`config.mk`:
```
export PLATFORM = ihp-sg13g2
export DESIGN_NAME = board_io_responder_flat
export DESIGN_NICKNAME = d
export VERILOG_FILES = /design/src/rtl/board_io_pkg.sv /design/src/rtl/board_io_responder_if.sv /design/src/rtl/input_debounce.sv /design/src/rtl/board_io_responder.sv /design/src/flat_wrapper.sv
export SDC_FILE = /design/constraint.sdc
export NUM_CORES = 1
export LEC_CHECK = 0
export ABC_AREA = 0
export BUFFER_PORTS_ARGS = -buffer_cell sg13g2_buf_4
export CAP_MARGIN = 20
export CORE_ASPECT_RATIO = 1.75
export CORE_MARGIN = 22
export CORE_UTILIZATION = 60
export CTS_CLUSTER_DIAMETER = 200
export DETAILED_ROUTE_END_ITERATION = 12
export PLACE_DENSITY = 0.82
export SYNTH_ARGS = -nofsm -noshare
export SYNTH_HDL_FRONTEND = slang
export SYNTH_HIERARCHICAL = 1
export SYNTH_SLANG_ARGS = --single-unit
```
`constraint.sdc`:
```
create_clock -name CLOCK_50 -period 1.39 [get_ports CLOCK_50]
set_input_delay 0.139 -clock CLOCK_50 [delete_from_list [all_inputs] [get_ports CLOCK_50]]
set_output_delay 0.139 -clock CLOCK_50 [all_outputs]
set_load 0.1 [all_outputs]
```
`src/rtl/board_io_pkg.sv`:
```
`default_nettype none
// ============================================================================
//  Module   : board_io_pkg
//  Purpose  : Shared constants for the board I/O responder: register indices,
//             responder FSM states and the seven-segment glyph table.
//  Revision : 1.0 - initial release
// ============================================================================
package board_io_pkg;

    // Word register indices on the request bus
    localparam logic [3:0] IDX_LEDR      = 4'd0;
    localparam logic [3:0] IDX_LEDG      = 4'd1;
    localparam logic [3:0] IDX_HEXVAL    = 4'd2;
    localparam logic [3:0] IDX_SW        = 4'd3;
    localparam logic [3:0] IDX_KEY_LEVEL = 4'd4;
    localparam logic [3:0] IDX_KEY_EVENT = 4'd5;

    // Responder FSM: one request in flight at a time
    typedef enum logic [0:0] {
        ST_IDLE = 1'b0,
        ST_RESP = 1'b1
    } state_e;

    // Active-low glyphs, bit 0 = segment a ... bit 6 = segment g.
    // Letters b and d are lowercase so they are not confused with 8 and 0.
    localparam logic [6:0] SEG_LUT [0:15] = '{
        7'b1000000,  // 0
        7'b1111001,  // 1
        7'b0100100,  // 2
        7'b0110000,  // 3
        7'b0011001,  // 4
        7'b0010010,  // 5
        7'b0000010,  // 6
        7'b1111000,  // 7
        7'b0000000,  // 8
        7'b0010000,  // 9
        7'b0001000,  // A
        7'b0000011,  // b
        7'b1000110,  // C
        7'b0100001,  // d
        7'b0000110,  // E
        7'b0001110   // F
    };

    function automatic logic [6:0] seg_decode(input logic [3:0] nibble);
        return SEG_LUT[nibble];
    endfunction

endpackage
`default_nettype wire

```
`src/rtl/board_io_responder_if.sv`:
```
`default_nettype none
// ============================================================================
//  Module   : board_io_responder_if
//  Purpose  : Request/response bus between an initiator and the board I/O
//             responder. A request is taken when req_valid && req_ready; the
//             response is taken when resp_valid && resp_ready.
//  Revision : 1.0 - initial release
// ============================================================================
interface board_io_responder_if;
    logic        req_valid;
    logic        req_ready;
    logic        req_we;
    logic [3:0]  req_addr;
    logic [31:0] req_wdata;
    logic        resp_valid;
    logic        resp_ready;
    logic [31:0] resp_rdata;

    modport master (
        output req_valid, req_we, req_addr, req_wdata, resp_ready,
        input  req_ready, resp_valid, resp_rdata
    );

    modport slave (
        input  req_valid, req_we, req_addr, req_wdata, resp_ready,
        output req_ready, resp_valid, resp_rdata
    );
endinterface
`default_nettype wire

```
`src/rtl/input_debounce.sv`:
```
`default_nettype none
// ============================================================================
//  Module   : input_debounce
//  Purpose  : Per-bit two-flop synchronizer followed by a counter debouncer.
//             A bit's stable value only changes after the synchronized input
//             has disagreed with it for DEBOUNCE_CYCLES consecutive cycles.
//             stable_next_o exposes the value the stable flop takes on the
//             next edge so the parent can act on a change in the same cycle.
//  Revision : 1.0 - initial release
// ============================================================================
module input_debounce #(
    parameter int               WIDTH           = 1,
    parameter int               DEBOUNCE_CYCLES = 500000,
    parameter logic [WIDTH-1:0] RESET_VALUE     = '0
) (
    input  wire logic             clk,
    input  wire logic             rst,
    input  wire logic [WIDTH-1:0] async_i,
    output logic      [WIDTH-1:0] stable_o,
    output logic      [WIDTH-1:0] stable_next_o
);

    // Counter only needs to reach DEBOUNCE_CYCLES-1
    localparam int             CW        = (DEBOUNCE_CYCLES > 2) ? $clog2(DEBOUNCE_CYCLES) : 1;
    localparam logic [CW-1:0]  C_CNT_MAX = CW'(DEBOUNCE_CYCLES - 1);

    logic [WIDTH-1:0] sync1_q;
    logic [WIDTH-1:0] sync2_q;

    // Two-stage synchronizer; resets to the idle level so no false edge appears
    always_ff @(posedge clk) begin
        if (rst) begin
            sync1_q <= RESET_VALUE;
            sync2_q <= RESET_VALUE;
        end else begin
            sync1_q <= async_i;
            sync2_q <= sync1_q;
        end
    end

    for (genvar i = 0; i < WIDTH; i++) begin : g_bit
        logic [CW-1:0] cnt_q;
        logic [CW-1:0] cnt_d;
        logic          stable_q;
        logic          stable_d;

        // Count consecutive disagreeing cycles; accept on the last one
        always_comb begin
            cnt_d    = '0;
            stable_d = stable_q;
            if (sync2_q[i] != stable_q) begin
                if (cnt_q == C_CNT_MAX) begin
                    stable_d = sync2_q[i];
                end else begin
                    cnt_d = cnt_q + CW'(1);
                end
            end
        end

        // Debounce state registers
        always_ff @(posedge clk) begin
            if (rst) begin
                cnt_q    <= '0;
                stable_q <= RESET_VALUE[i];
            end else begin
                cnt_q    <= cnt_d;
                stable_q <= stable_d;
            end
        end

        assign stable_o[i]      = stable_q;
        assign stable_next_o[i] = stable_d;
    end

endmodule
`default_nettype wire

```
`src/rtl/board_io_responder.sv`:
```
`default_nettype none
// ============================================================================
//  Module   : board_io_responder
//  Purpose  : Bus-mapped register block for the board LEDs, seven-segment
//             displays, slide switches and pushbuttons. One transaction is
//             in flight at a time: accept in IDLE, answer from RESP.
//  Revision : 1.0 - initial release
// ============================================================================
module board_io_responder
    import board_io_pkg::*;
#(
    parameter int DEBOUNCE_CYCLES = 500000
) (
    input  wire logic            CLOCK_50,
    input  wire logic            RESET,
    board_io_responder_if.slave  bus,
    input  wire logic [9:0]      SW,
    input  wire logic [3:0]      KEY,
    output logic      [7:0]      LEDR,
    output logic      [7:0]      LEDG,
    output logic      [6:0]      HEX0,
    output logic      [6:0]      HEX1,
    output logic      [6:0]      HEX2,
    output logic      [6:0]      HEX3
);

    state_e      state_q, state_d;
    logic [7:0]  ledr_q, ledr_d;
    logic [7:0]  ledg_q, ledg_d;
    logic [15:0] hexval_q, hexval_d;
    logic [3:0]  key_event_q, key_event_d;
    logic [31:0] rdata_q, rdata_d;

    logic [9:0]  w_sw_stable;
    logic [9:0]  w_sw_stable_next;
    logic [3:0]  w_key_stable;
    logic [3:0]  w_key_stable_next;
    logic [3:0]  w_key_level;
    logic [3:0]  w_key_rise;
    logic [3:0]  w_event_clr;
    logic [31:0] w_read_data;
    logic        w_unused_bits;

    input_debounce #(
        .WIDTH           (10),
        .DEBOUNCE_CYCLES (DEBOUNCE_CYCLES),
        .RESET_VALUE     (10'h000)
    ) u_sw_debounce (
        .clk           (CLOCK_50),
        .rst           (RESET),
        .async_i       (SW),
        .stable_o      (w_sw_stable),
        .stable_next_o (w_sw_stable_next)
    );

    // Buttons idle high, so the debounced state starts as "not pressed"
    input_debounce #(
        .WIDTH           (4),
        .DEBOUNCE_CYCLES (DEBOUNCE_CYCLES),
        .RESET_VALUE     (4'b1111)
    ) u_key_debounce (
        .clk           (CLOCK_50),
        .rst           (RESET),
        .async_i       (KEY),
        .stable_o      (w_key_stable),
        .stable_next_o (w_key_stable_next)
    );

    assign w_key_level = ~w_key_stable;
    // A press is registered on the same edge that the level flop goes high
    assign w_key_rise  = ~w_key_stable_next & w_key_stable;

    // Read mux over current register values (pre-update)
    always_comb begin
        w_read_data = '0;
        case (bus.req_addr)
            IDX_LEDR:      w_read_data = {24'b0, ledr_q};
            IDX_LEDG:      w_read_data = {24'b0, ledg_q};
            IDX_HEXVAL:    w_read_data = {16'b0, hexval_q};
            IDX_SW:        w_read_data = {22'b0, w_sw_stable};
            IDX_KEY_LEVEL: w_read_data = {28'b0, w_key_level};
            IDX_KEY_EVENT: w_read_data = {28'b0, key_event_q};
            default:       w_read_data = '0;
        endcase
    end

    // Next-state: FSM, register writes, response data and event bookkeeping
    always_comb begin
        state_d     = state_q;
        ledr_d      = ledr_q;
        ledg_d      = ledg_q;
        hexval_d    = hexval_q;
        rdata_d     = rdata_q;
        w_event_clr = '0;

        case (state_q)
            ST_IDLE: begin
                if (bus.req_valid) begin
                    state_d = ST_RESP;
                    rdata_d = bus.req_we ? 32'h0 : w_read_data;
                    if (bus.req_we) begin
                        case (bus.req_addr)
                            IDX_LEDR:      ledr_d      = bus.req_wdata[7:0];
                            IDX_LEDG:      ledg_d      = bus.req_wdata[7:0];
                            IDX_HEXVAL:    hexval_d    = bus.req_wdata[15:0];
                            IDX_KEY_EVENT: w_event_clr = bus.req_wdata[3:0];
                            default:       ;
                        endcase
                    end
                end
            end
            ST_RESP: begin
                if (bus.resp_ready) begin
                    state_d = ST_IDLE;
                end
            end
            default: state_d = ST_IDLE;
        endcase

        // New presses take priority over a coincident clear
        key_event_d = (key_event_q & ~w_event_clr) | w_key_rise;
    end

    // State registers
    always_ff @(posedge CLOCK_50) begin
        if (RESET) begin
            state_q     <= ST_IDLE;
            ledr_q      <= '0;
            ledg_q      <= '0;
            hexval_q    <= '0;
            key_event_q <= '0;
            rdata_q     <= '0;
        end else begin
            state_q     <= state_d;
            ledr_q      <= ledr_d;
            ledg_q      <= ledg_d;
            hexval_q    <= hexval_d;
            key_event_q <= key_event_d;
            rdata_q     <= rdata_d;
        end
    end

    assign bus.req_ready  = (state_q == ST_IDLE);
    assign bus.resp_valid = (state_q == ST_RESP);
    assign bus.resp_rdata = rdata_q;

    assign LEDR = ledr_q;
    assign LEDG = ledg_q;
    assign HEX0 = seg_decode(hexval_q[3:0]);
    assign HEX1 = seg_decode(hexval_q[7:4]);
    assign HEX2 = seg_decode(hexval_q[11:8]);
    assign HEX3 = seg_decode(hexval_q[15:12]);

    // Upper write-data bits and the look-ahead switch value have no consumer
    assign w_unused_bits = &{1'b0, bus.req_wdata[31:16], w_sw_stable_next};

endmodule
`default_nettype wire

```
`src/flat_wrapper.sv`:
```
// flat-port wrapper written by rule: the top's interface ports become plain ports
module board_io_responder_flat import board_io_pkg::*;
#(
    parameter int DEBOUNCE_CYCLES = 500000
)
  (CLOCK_50, RESET, SW, KEY, LEDR, LEDG, HEX0, HEX1, HEX2, HEX3, bus_req_valid, bus_req_we, bus_req_addr, bus_req_wdata, bus_resp_ready, bus_req_ready, bus_resp_valid, bus_resp_rdata);
  board_io_responder_if bus_i ();
  input  wire logic CLOCK_50;
  input  wire logic RESET;
  input  wire logic [9:0] SW;
  input  wire logic [3:0] KEY;
  output logic      [7:0] LEDR;
  output logic      [7:0] LEDG;
  output logic      [6:0] HEX0;
  output logic      [6:0] HEX1;
  output logic      [6:0] HEX2;
  output logic      [6:0] HEX3;
  input wire logic [$bits(bus_i.req_valid)-1:0] bus_req_valid;
  input wire logic [$bits(bus_i.req_we)-1:0] bus_req_we;
  input wire logic [$bits(bus_i.req_addr)-1:0] bus_req_addr;
  input wire logic [$bits(bus_i.req_wdata)-1:0] bus_req_wdata;
  input wire logic [$bits(bus_i.resp_ready)-1:0] bus_resp_ready;
  output wire logic [$bits(bus_i.req_ready)-1:0] bus_req_ready;
  output wire logic [$bits(bus_i.resp_valid)-1:0] bus_resp_valid;
  output wire logic [$bits(bus_i.resp_rdata)-1:0] bus_resp_rdata;
  assign bus_i.req_valid = bus_req_valid;
  assign bus_i.req_we = bus_req_we;
  assign bus_i.req_addr = bus_req_addr;
  assign bus_i.req_wdata = bus_req_wdata;
  assign bus_i.resp_ready = bus_resp_ready;
  assign bus_req_ready = bus_i.req_ready;
  assign bus_resp_valid = bus_i.resp_valid;
  assign bus_resp_rdata = bus_i.resp_rdata;
  board_io_responder #(.DEBOUNCE_CYCLES(DEBOUNCE_CYCLES)) u_core (.CLOCK_50(CLOCK_50), .RESET(RESET), .bus(bus_i), .SW(SW), .KEY(KEY), .LEDR(LEDR), .LEDG(LEDG), .HEX0(HEX0), .HEX1(HEX1), .HEX2(HEX2), .HEX3(HEX3));
endmodule
```
# ---- Word level (Yosys, flattened, before mapping)
# Memories as Yosys holds them, arrays and structs flattened.
# Index checks and enable logic that the tools add are counted.
dict set report word_totals {
  ramBits 0
  regBits 377
  output_inout_bits 78
  latchBits 0
  rom_bits 448
  n_memories 4
}
# name words width read_ports rd_ports_with_merged_regs wr line
set mem_list {}
lappend mem_list {{(no name shown)} 16 7 1 0 0 board_io_pkg.sv:46} ;# return SEG_LUT[nibble];
lappend mem_list {{(no name shown)} 16 7 1 0 0 board_io_pkg.sv:46}
lappend mem_list {{(no name shown)} 16 7 1 0 0 board_io_pkg.sv:46}
lappend mem_list {{(no name shown)} 16 7 1 0 0 board_io_pkg.sv:46}
dict set report classes {
  div 0
  n_mux 25
  shifts 0
  multipliers 0
  bitwise_logic 25
  reduce_logical 29
  addsub 14
  n_eq_ne 33
  magnitude_cmp 4
}
# cell count
set ops {}
lappend ops {{19-bit by 1-bit adder with 19-bit output (second input constant)} 14}
lappend ops {{19-bit == test (second input constant)} 14}
lappend ops {{16-bit one-hot mux with 6 select lines} 1}
lappend ops {{7-bit two-way mux} 8}
lappend ops {{3-bit OR reduction} 14}
lappend ops {{2-bit AND reduction} 11}
lappend ops {{5-bit greater-or-equal comparator (second input constant)} 4}
lappend ops {{4-bit inverter with 5-bit output} 4}
lappend ops {{16-bit two-way mux} 1}
lappend ops {{4-bit two-way mux} 4}
lappend ops {{1-bit inverter} 15}
lappend ops {{1-bit inequality test} 14}
lappend ops {{4-bit inverter} 3}
lappend ops {{4-bit AND reduction} 3}
lappend ops {{1-bit two-way mux} 10}
lappend ops {{4-bit bitwise AND} 2}
lappend ops {{4-bit by 2-bit == test with 1-bit output (second input constant)} 2}
lappend ops {{4-bit by 3-bit == test with 1-bit output (second input constant)} 2}
lappend ops {{4-bit by 1-bit == test with 1-bit output (second input constant)} 1}
lappend ops {{4-bit logical NOT} 1}
lappend ops {{4-bit OR} 1}
lappend ops {{1-bit one-hot mux with 2 select lines} 1}

# ---- Logic depth before layout (Yosys ltp)
# Gate-level depths: netlist (run 1).
dict set report logic_depth {
  depth_word 8
  mapped_depth 9
  depth_no_buf 6
}

# ---- Cells and area by module
# Netlist (run 1), hierarchy kept.
# module area_each_um2 instances cells_each seq_area_each_um2
set modules_own_cells {}
lappend modules_own_cells {{input_debounce at u_core.u_sw_debounce} 19655.4 1 1058 10777.5}
lappend modules_own_cells {{input_debounce at u_core.u_key_debounce} 7624.1 1 415 4311.0}
lappend modules_own_cells {board_io_responder 6181.1 1 435 2596.4}

# ---- Worst setup path after synthesis (run 1)
# Ideal clock, no wire load.
dict set report synth_path {
  path_kind {flip-flop to output port}
  start {register u_core.hexval_q[11]}
  end {output HEX2[6]}
  setup_slack_ns -0.026
  required_ns 1.251
  arrival_time_ns 1.277
  stages_incl_launch_ff 5
  n_path_buf 1
  cell_sequence {dfrbpq_1 buf_1 and2_1 a21oi_1 o21ai_1}
}
dict set report synth_via {
  elab_chain_len 4
}
# item line
set synth_lines {}
lappend synth_lines {{from (decl)} board_io_responder.sv:30} ;# logic [15:0] hexval_q, hexval_d;
lappend synth_lines {{from (signal assigned)} board_io_responder.sv:137} ;# hexval_q <= hexval_d;
lappend synth_lines {{4-bit inverter with 5-bit output (not written as such)} board_io_pkg.sv:46}
lappend synth_lines {{memory 16 x 7 bit} -}
lappend synth_lines {{7-bit two-way mux (not written as such) (2 in a row)} board_io_pkg.sv:46}
lappend synth_lines {{to (decl)} flat_wrapper.sv:16} ;# output logic [6:0] HEX2;
# Every way passes these cells. The select of a mux whose other input is x is not followed.

# ---- Final worst setup path (run 1)
dict set report layout_path {
  start {register u_core.u_sw_debounce.g_bit[7].cnt_q[0]}
  end {register u_core.u_sw_debounce.g_bit[7].cnt_q[18]}
}
dict set report layout_via {
  elab_chain_len 2
  word_cells_on_any_way 3
  classes_between {add/sub: 1; eq/ne: 1; reduce/logical: 1}
}
# item line
set layout_lines {}
lappend layout_lines {{from (decl)} input_debounce.sv:42} ;# logic [CW-1:0] cnt_q;
lappend layout_lines {{from (signal assigned)} input_debounce.sv:66} ;# cnt_q <= cnt_d;
lappend layout_lines {{branches (longest 2 deep; another with 19-bit by 1-bit adder with 19-bit output)} -}
# Parallel ways; which one is timed is not known.
# A chain may end at the register's enable or synchronous reset.

==> out/results.tsv, run 1 <==
stage	metric	value	unit
drt	starting DRC count in detailed routing	658	
critical_path	CP startpoint kind	register	
cells_and_area	most common cell after layout, fill and taps aside	tiehi	
global_route	GRT overflow	0	
place	cell area after placement	36890	um^2
critical_path	Critical-path top delay cell	or4_1	
sta	post-route clock period utilization	0.9491	
cells_and_area	n_diodes	0	
sta	final hold vios	0	
drt	Initial DRT Pass Iterations	5	
floorplan	Tapcell Cnt	0	
hold_path	worst hold path startpoint	bus_req_wdata[10]	
floorplan	chip width	222.3	um
drt	Metal3 WL post-DR	20.16	mm
critical_path	FF-to-FF setup slack	70	ps
clock_tree	clock buffer depth	3	
drt	DRC	0	
floorplan	Cell Rows	82	
cells_and_area	Non-Filler Instances	2419	
drt	Final ANT Viol Nets	0	
floorplan	IO Count	133	
sta	worst slew pin tran	330.0	ps
clock_tree	total CTS buffers	55	
clock_tree	Clock Latency Late Sink	280	ps
floorplan	Die Y	356.1	um
yosys	Yosys warnings	6	
critical_path	Crit path largest cell delay	270	ps
floorplan	Core Box Area	55200	um^2
hold_path	Worst Hold Path Cells	3	
critical_path	Reg2Reg Depth	6	
cells_and_area	synthesis-to-layout area growth	19.74	%
cells_and_area	post-layout net count	2472	
hold_path	Hold WC Path Type	in -> reg	
cells_and_area	fin area	39980	um^2
cells_and_area	share of layout cells above drive strength 1	0.1000	
global_route	initial antenna violation count	0	
floorplan	Starting Density	0.6049	
sta	FMAX	758.0	MHz
place	Placer Congestion	0.5322	
sta	Setup-failing EPs final	0	
global_route	gr usage total	0.08781	
global_route	first-pass GRT wire length	83.56	mm
place	DP Wirelength	40.06	mm
drt	via count	13300	
flow_run	Max-cap violations	0	
clock_tree	CTS tree	done	
cells_and_area	most frequent cells in the layout	tiehi, dfrbpq_1, nor2_1	
drt	wire length on Metal2	31.21	mm
outcome	outcome	completed	
sta	min Tclk post-route	1319	ps
place	placed cells	2342	
global_route	largest net degree at the start of global routing	9	
sta	Worst Skew	4.662	ps
critical_path	CP Data Arrival Time	1480	ps
critical_path	Critical Path Start	u_core/u_sw_debounce/g_bit[7].cnt_q[0]	
critical_path	CP Cell Sequence	and4_1 -> nand3_1 -> or4_1 -> nand3_1 -> buf_2 -> nor2_2	
yosys	Cells after Synth	1898	
place	pre-CTS setup slack	58.76	ps
drt	drt wl/cell	21.73	um
drt	Total Wirelength	52.57	mm
cells_and_area	Layout Utilization	0.7243	
power	leakage power	1203	nW
critical_path	CP dominant cell by count	nand3_1	
sta	Rel. slew slack	0.8684	
critical_path	WS Path Type	reg -> reg	
sta	final setup margin	70.72	ps
yosys	Mapped Avg Cell Area	17.59	um^2
critical_path	Req. time, crit path	1550	ps
drt	Metal4 WL	1.199	mm
place	IO buf count	100	
critical_path	Setup crit end kind	register	
yosys	Syn Std Cell Area	33390	um^2
critical_path	peak fanout along the critical path	7	
global_route	vias in the first global route	13110	
sta	max-fanout violation count	0	
critical_path	worst r2r src	u_core/u_sw_debounce/g_bit[7].cnt_q[0]	
floorplan	die area	79160	um^2
power	PD cells	595.9	nW/um^2
clock_tree	clock net sink count	361	
clock_tree	Clock Tree Root	buf_16	
clock_tree	H-tree Lvls	3	
sta	final max-slew violation count	0	
clock_tree	Reg clk slew, reported paths	20	ps
drt	Vias/cell	5.497	
power	peak supply drop	11.60	mV
==> timing repair <==
action                                  4_1_cts  5_1_grt
hold endpoints to repair                     13        0
endpoints found under the setup margin        7       87
setup buffers                                 0        5
resized for setup                             9       36
hold buffers                                 13        0
pin swaps                                     0        8
==> final timing paths <==
check	to
max	u_core/u_sw_debounce/g_bit[7].cnt_q[18]
min	u_core/hexval_q[10]
max reg2reg	u_core/u_sw_debounce/g_bit[7].cnt_q[18]
min reg2reg	u_core/u_sw_debounce/sync2_q[3]
==> critical path, delay by kind of cell, from the launching register on <==
| kind | cells | cell delay (ps) |
|---|---|---|
| buf+inv | 1 | 170 |
| flops | 1 | 240 |
| simple gates | 5 | 800 |
==> state kept, by name, summed over array words and instances (netlist names), 8 cells and up <==
name / flops
u_core/u_sw_debounce/sync2_q: 10
u_core/u_key_debounce/g_bit.cnt_q: 76
u_core/u_sw_debounce/g_bit.cnt_q: 190
u_core/bus.resp_rdata: 16
u_core/u_sw_debounce/g_bit.stable_q: 10
u_core/u_sw_debounce/sync1_q: 10
u_core/LEDR: 8
u_core/hexval_q: 16
u_core/LEDG: 8
==> metrics by stage <==
step	TNS, ps	power (mW)	hold WS, ps
2_1_floorplan	0	14.71	229.1
3_3_place_gp	0	14.83	251.0
3_5_place_dp	0	14.84	254.7
4_1_cts	0	23.89	0.4084
5_1_grt	-100.0	24.30	1.652
6_report	0	23.82	39.72
==> cell type report <==
type,count,area (um^2)
tie,377,2736
clock inverter,1,5.443
timing repair buffer,230,2794
sequential,361,17700
fill,2350,15220
multi-input combinational,1324,13750
inverter,68,370.1
clock buffer,58,2631
==> power by group <==
group	total (mW)	internal [mW]	switching (mW)
clock	9.04	6.06	2.98
combinational	0.643	0.193	0.449
sequential	14.1	14.1	0.0294
==> routing by layer <==
metal,GRT usage,share of wire
Metal5,0,0
Metal4,0.0003321,0.023
Metal3,0.1208,0.38
Metal2,0.2427,0.59
Note: power is estimated with default switching activity, not from simulation.
==> run 2: changes to the inputs <==
==> constraint.sdc (replaced) <==
create_clock -name CLOCK_50 -period 1.39 [get_ports CLOCK_50]
set_input_delay 0.139 -clock CLOCK_50 [delete_from_list [all_inputs] [get_ports CLOCK_50]]
set_output_delay 0.139 -clock CLOCK_50 [all_outputs]
set_load 0.005 [all_outputs]
==> out/results.tsv, run 2 (synthesis gave the netlist of run 1 again) <==
stage	metric	value	unit	change
outcome	outcome	completed		
cells_and_area	fin area	39790	um^2	-0.47%
global_route	GRT Max-Usage Layer	Metal2		
cells_and_area	max reg flops	190		unchanged
critical_path	R2R Path End	u_core/u_key_debounce/g_bit[2].cnt_q[11]		
cells_and_area	largest registers	u_core/u_sw_debounce/g_bit.cnt_q (190), u_core/u_key_debounce/g_bit.cnt_q (76)		
place	DP Wirelength	41.19	mm	+2.8%
global_route	Global Route Metal2 Usage	0.2581		+0.01533
place	cell area after placement	36810	um^2	-0.22%
hold_path	worst hold path startpoint	bus_req_wdata[12]		
sta	final hold vios	0		unchanged
clock_tree	total CTS buffers	55		unchanged
power	leakage power	1209	nW	+0.56%
hold_path	Hold WC Path Type	in -> reg		
cells_and_area	share of layout cells above drive strength 1	0.09971		-0.0003310
floorplan	IO Count	133		unchanged
floorplan	Core Box Area	55200	um^2	unchanged
drt	Final ANT Viol Nets	0		unchanged
floorplan	Cell Rows	82		unchanged
drt	Total Wirelength	54.22	mm	+3.1%
critical_path	WS Path Type	reg -> reg		
power	switching share of power	0.1397		-0.005349
drt	starting DRC count in detailed routing	709		+7.8%
drt	DRC	0		unchanged
place	placed cells	2338		-0.17%
global_route	largest net degree at the start of global routing	9		unchanged
sta	worst slew pin tran	345.1	ps	+15.13 ps
clock_tree	Clock Latency Late Sink	270	ps	about the same
sta	Rel. slew slack	0.8624		-0.006034
critical_path	Req. time, crit path	1540	ps	about the same
sta	post-route clock period utilization	0.9455		-0.003656
drt	Vias/cell	5.537		+0.73%
drt	Initial DRT Pass Iterations	4		-1
power	Design Power	23.66	mW	-0.68%
cells_and_area	synthesis-to-layout area growth	19.17	%	
power	Seq pwr share	0.598		+0.004
place	Placer Congestion	0.5300		-0.41%
global_route	GRT overflow	0		unchanged
hold_path	Min-Delay Endpoint	u_core/hexval_q[12]		
global_route	first-pass GRT wire length	85.94	mm	+2.9%
critical_path	FF-to-FF setup slack	80	ps	about the same
clock_tree	CTS tree	done		
clock_tree	H-tree Lvls	3		unchanged
critical_path	CP startpoint kind	register		
power	clock share of power	0.382		+0.002
cells_and_area	Layout Utilization	0.7209		-0.003418
clock_tree	Reg clk slew, reported paths	20	ps	about the same
sta	Worst Skew	4.721	ps	+0.05881 ps
global_route	global-route Metal3 utilization	0.1199		-0.0009223
critical_path	Reg2Reg Depth	6		unchanged
cells_and_area	post-layout net count	2470		-0.081%
floorplan	die area	79160	um^2	unchanged
floorplan	Die Y	356.1	um	unchanged
place	IO buf count	100		unchanged
power	peak supply drop	14.97	mV	+29%
flow_run	Max-cap violations	0		unchanged
clock_tree	Clock Tree Root	buf_16		
cells_and_area	n_diodes	0		unchanged
global_route	initial antenna violation count	0		unchanged
power	P_sw	3.305	mW	-4.3%
critical_path	worst r2r src	u_core/u_key_debounce/g_bit[2].cnt_q[0]		
sta	final max-slew violation count	0		unchanged
sta	Setup-failing EPs final	0		unchanged
hold_path	Worst Hold Path Cells	3		unchanged
floorplan	Starting Density	0.6049		unchanged
clock_tree	clock net sink count	361		unchanged
sta	max-fanout violation count	0		unchanged
power	combinational share of power	0.021		-0.006
sta	WHS	37.90	ps	-1.819 ps
cells_and_area	Non-Filler Instances	2417		-0.083%
critical_path	CP Data Arrival Time	1460	ps	-20 ps
power	Pint	20.36	mW	about the same
cells_and_area	largest register by flop count	u_core/u_sw_debounce/g_bit.cnt_q		
global_route	Metal4 usage	0.001052		+0.0007195
critical_path	Setup crit end kind	register		
cells_and_area	most common cell after layout, fill and taps aside	tiehi		
cells_and_area	most frequent cells in the layout	tiehi, dfrbpq_1, nor2_1		
clock_tree	clock buffer depth	3		unchanged
critical_path	peak fanout along the critical path	8		+1
global_route	vias in the first global route	13040		-0.51%
floorplan	chip width	222.3	um	unchanged
global_route	gr usage total	0.09111		+0.003307
floorplan	Tapcell Cnt	0		unchanged
sta	min Tclk post-route	1314	ps	-5.082 ps
sta	FMAX	760.9	MHz	+0.39%
drt	via count	13380		+0.65%
drt	drt wl/cell	22.43	um	+3.2%
power	PD cells	594.7	nW/um^2	-0.21%
-- run 2: how the worst max path moves through the flow --
stage,to,from,cells past startpoint
5_1_grt,u_core/u_sw_debounce/g_bit[5].cnt_q[15],u_core/u_sw_debounce/g_bit[5].cnt_q[0],6
4_1_cts,HEX3[3],u_core/hexval_q[14],6
3_5_place_dp,u_core/u_sw_debounce/g_bit[9].cnt_q[13],u_core/u_sw_debounce/g_bit[9].cnt_q[0],6
3_3_place_gp,u_core/u_sw_debounce/g_bit[9].cnt_q[11],u_core/u_sw_debounce/g_bit[9].cnt_q[0],6
2_1_floorplan,u_core/key_event_q[3],u_core/u_key_debounce/g_bit[3].cnt_q[0],7
6_report,u_core/u_key_debounce/g_bit[2].cnt_q[11],u_core/u_key_debounce/g_bit[2].cnt_q[0],6
-- run 2: what timing repair did --
item                       CTS  global route
setup endpoints to repair    3            85
hold endpoints to repair    11             1
hold buffers                11             1
setup buffers                0             8
pin swaps                    0             5
resized for setup            2            26
-- run 2: power groups by stage --
stage / Sequential, mW / Clock (mW) / Combinational [mW]
2_1_floorplan: 14.2 / 0 / 0.320
3_3_place_gp: 14.2 / 0 / 0.426
3_5_place_dp: 14.2 / 0 / 0.432
4_1_cts: 14.1 / 9.15 / 0.455
5_1_grt: 14.1 / 9.52 / 0.540
6_report: 14.1 / 9.04 / 0.485
-- run 2: critical path, stage by stage, from the launching register on --
cell      delay [ps]
dfrbpq_1         220
and4_1           200
and2_1           170
and4_1           220
or3_1            140
buf_1            180
nor2_1            80
-- run 2: layout make-up --
type	instances	area, um^2
Fill cell	2336	15410
Sequential cell	361	17690
Multi-Input combinational cell	1324	13760
Timing Repair Buffer	228	2596
Clock inverter	1	5.443
Inverter	68	370.1
Clock buffer	58	2631
Tie cell	377	2736
-- run 2: layer usage --
metal | vias up | share of wire | wire [um]
Metal1 | 7190 | - | -
Metal2 | 5879 | 0.59 | 32200
Metal3 | 313 | 0.37 | 20180
Metal4 | 2 | 0.034 | 1833
Metal5 | - | 0.000092 | 5
-- run 2: per-stage QoR --
stage	setup WS [ps]	TNS [ps]
2_1_floorplan	121.3	0
3_3_place_gp	73.12	0
3_5_place_dp	38.30	0
4_1_cts	6.595	0
5_1_grt	-1.599	-1.599
6_report	75.80	0
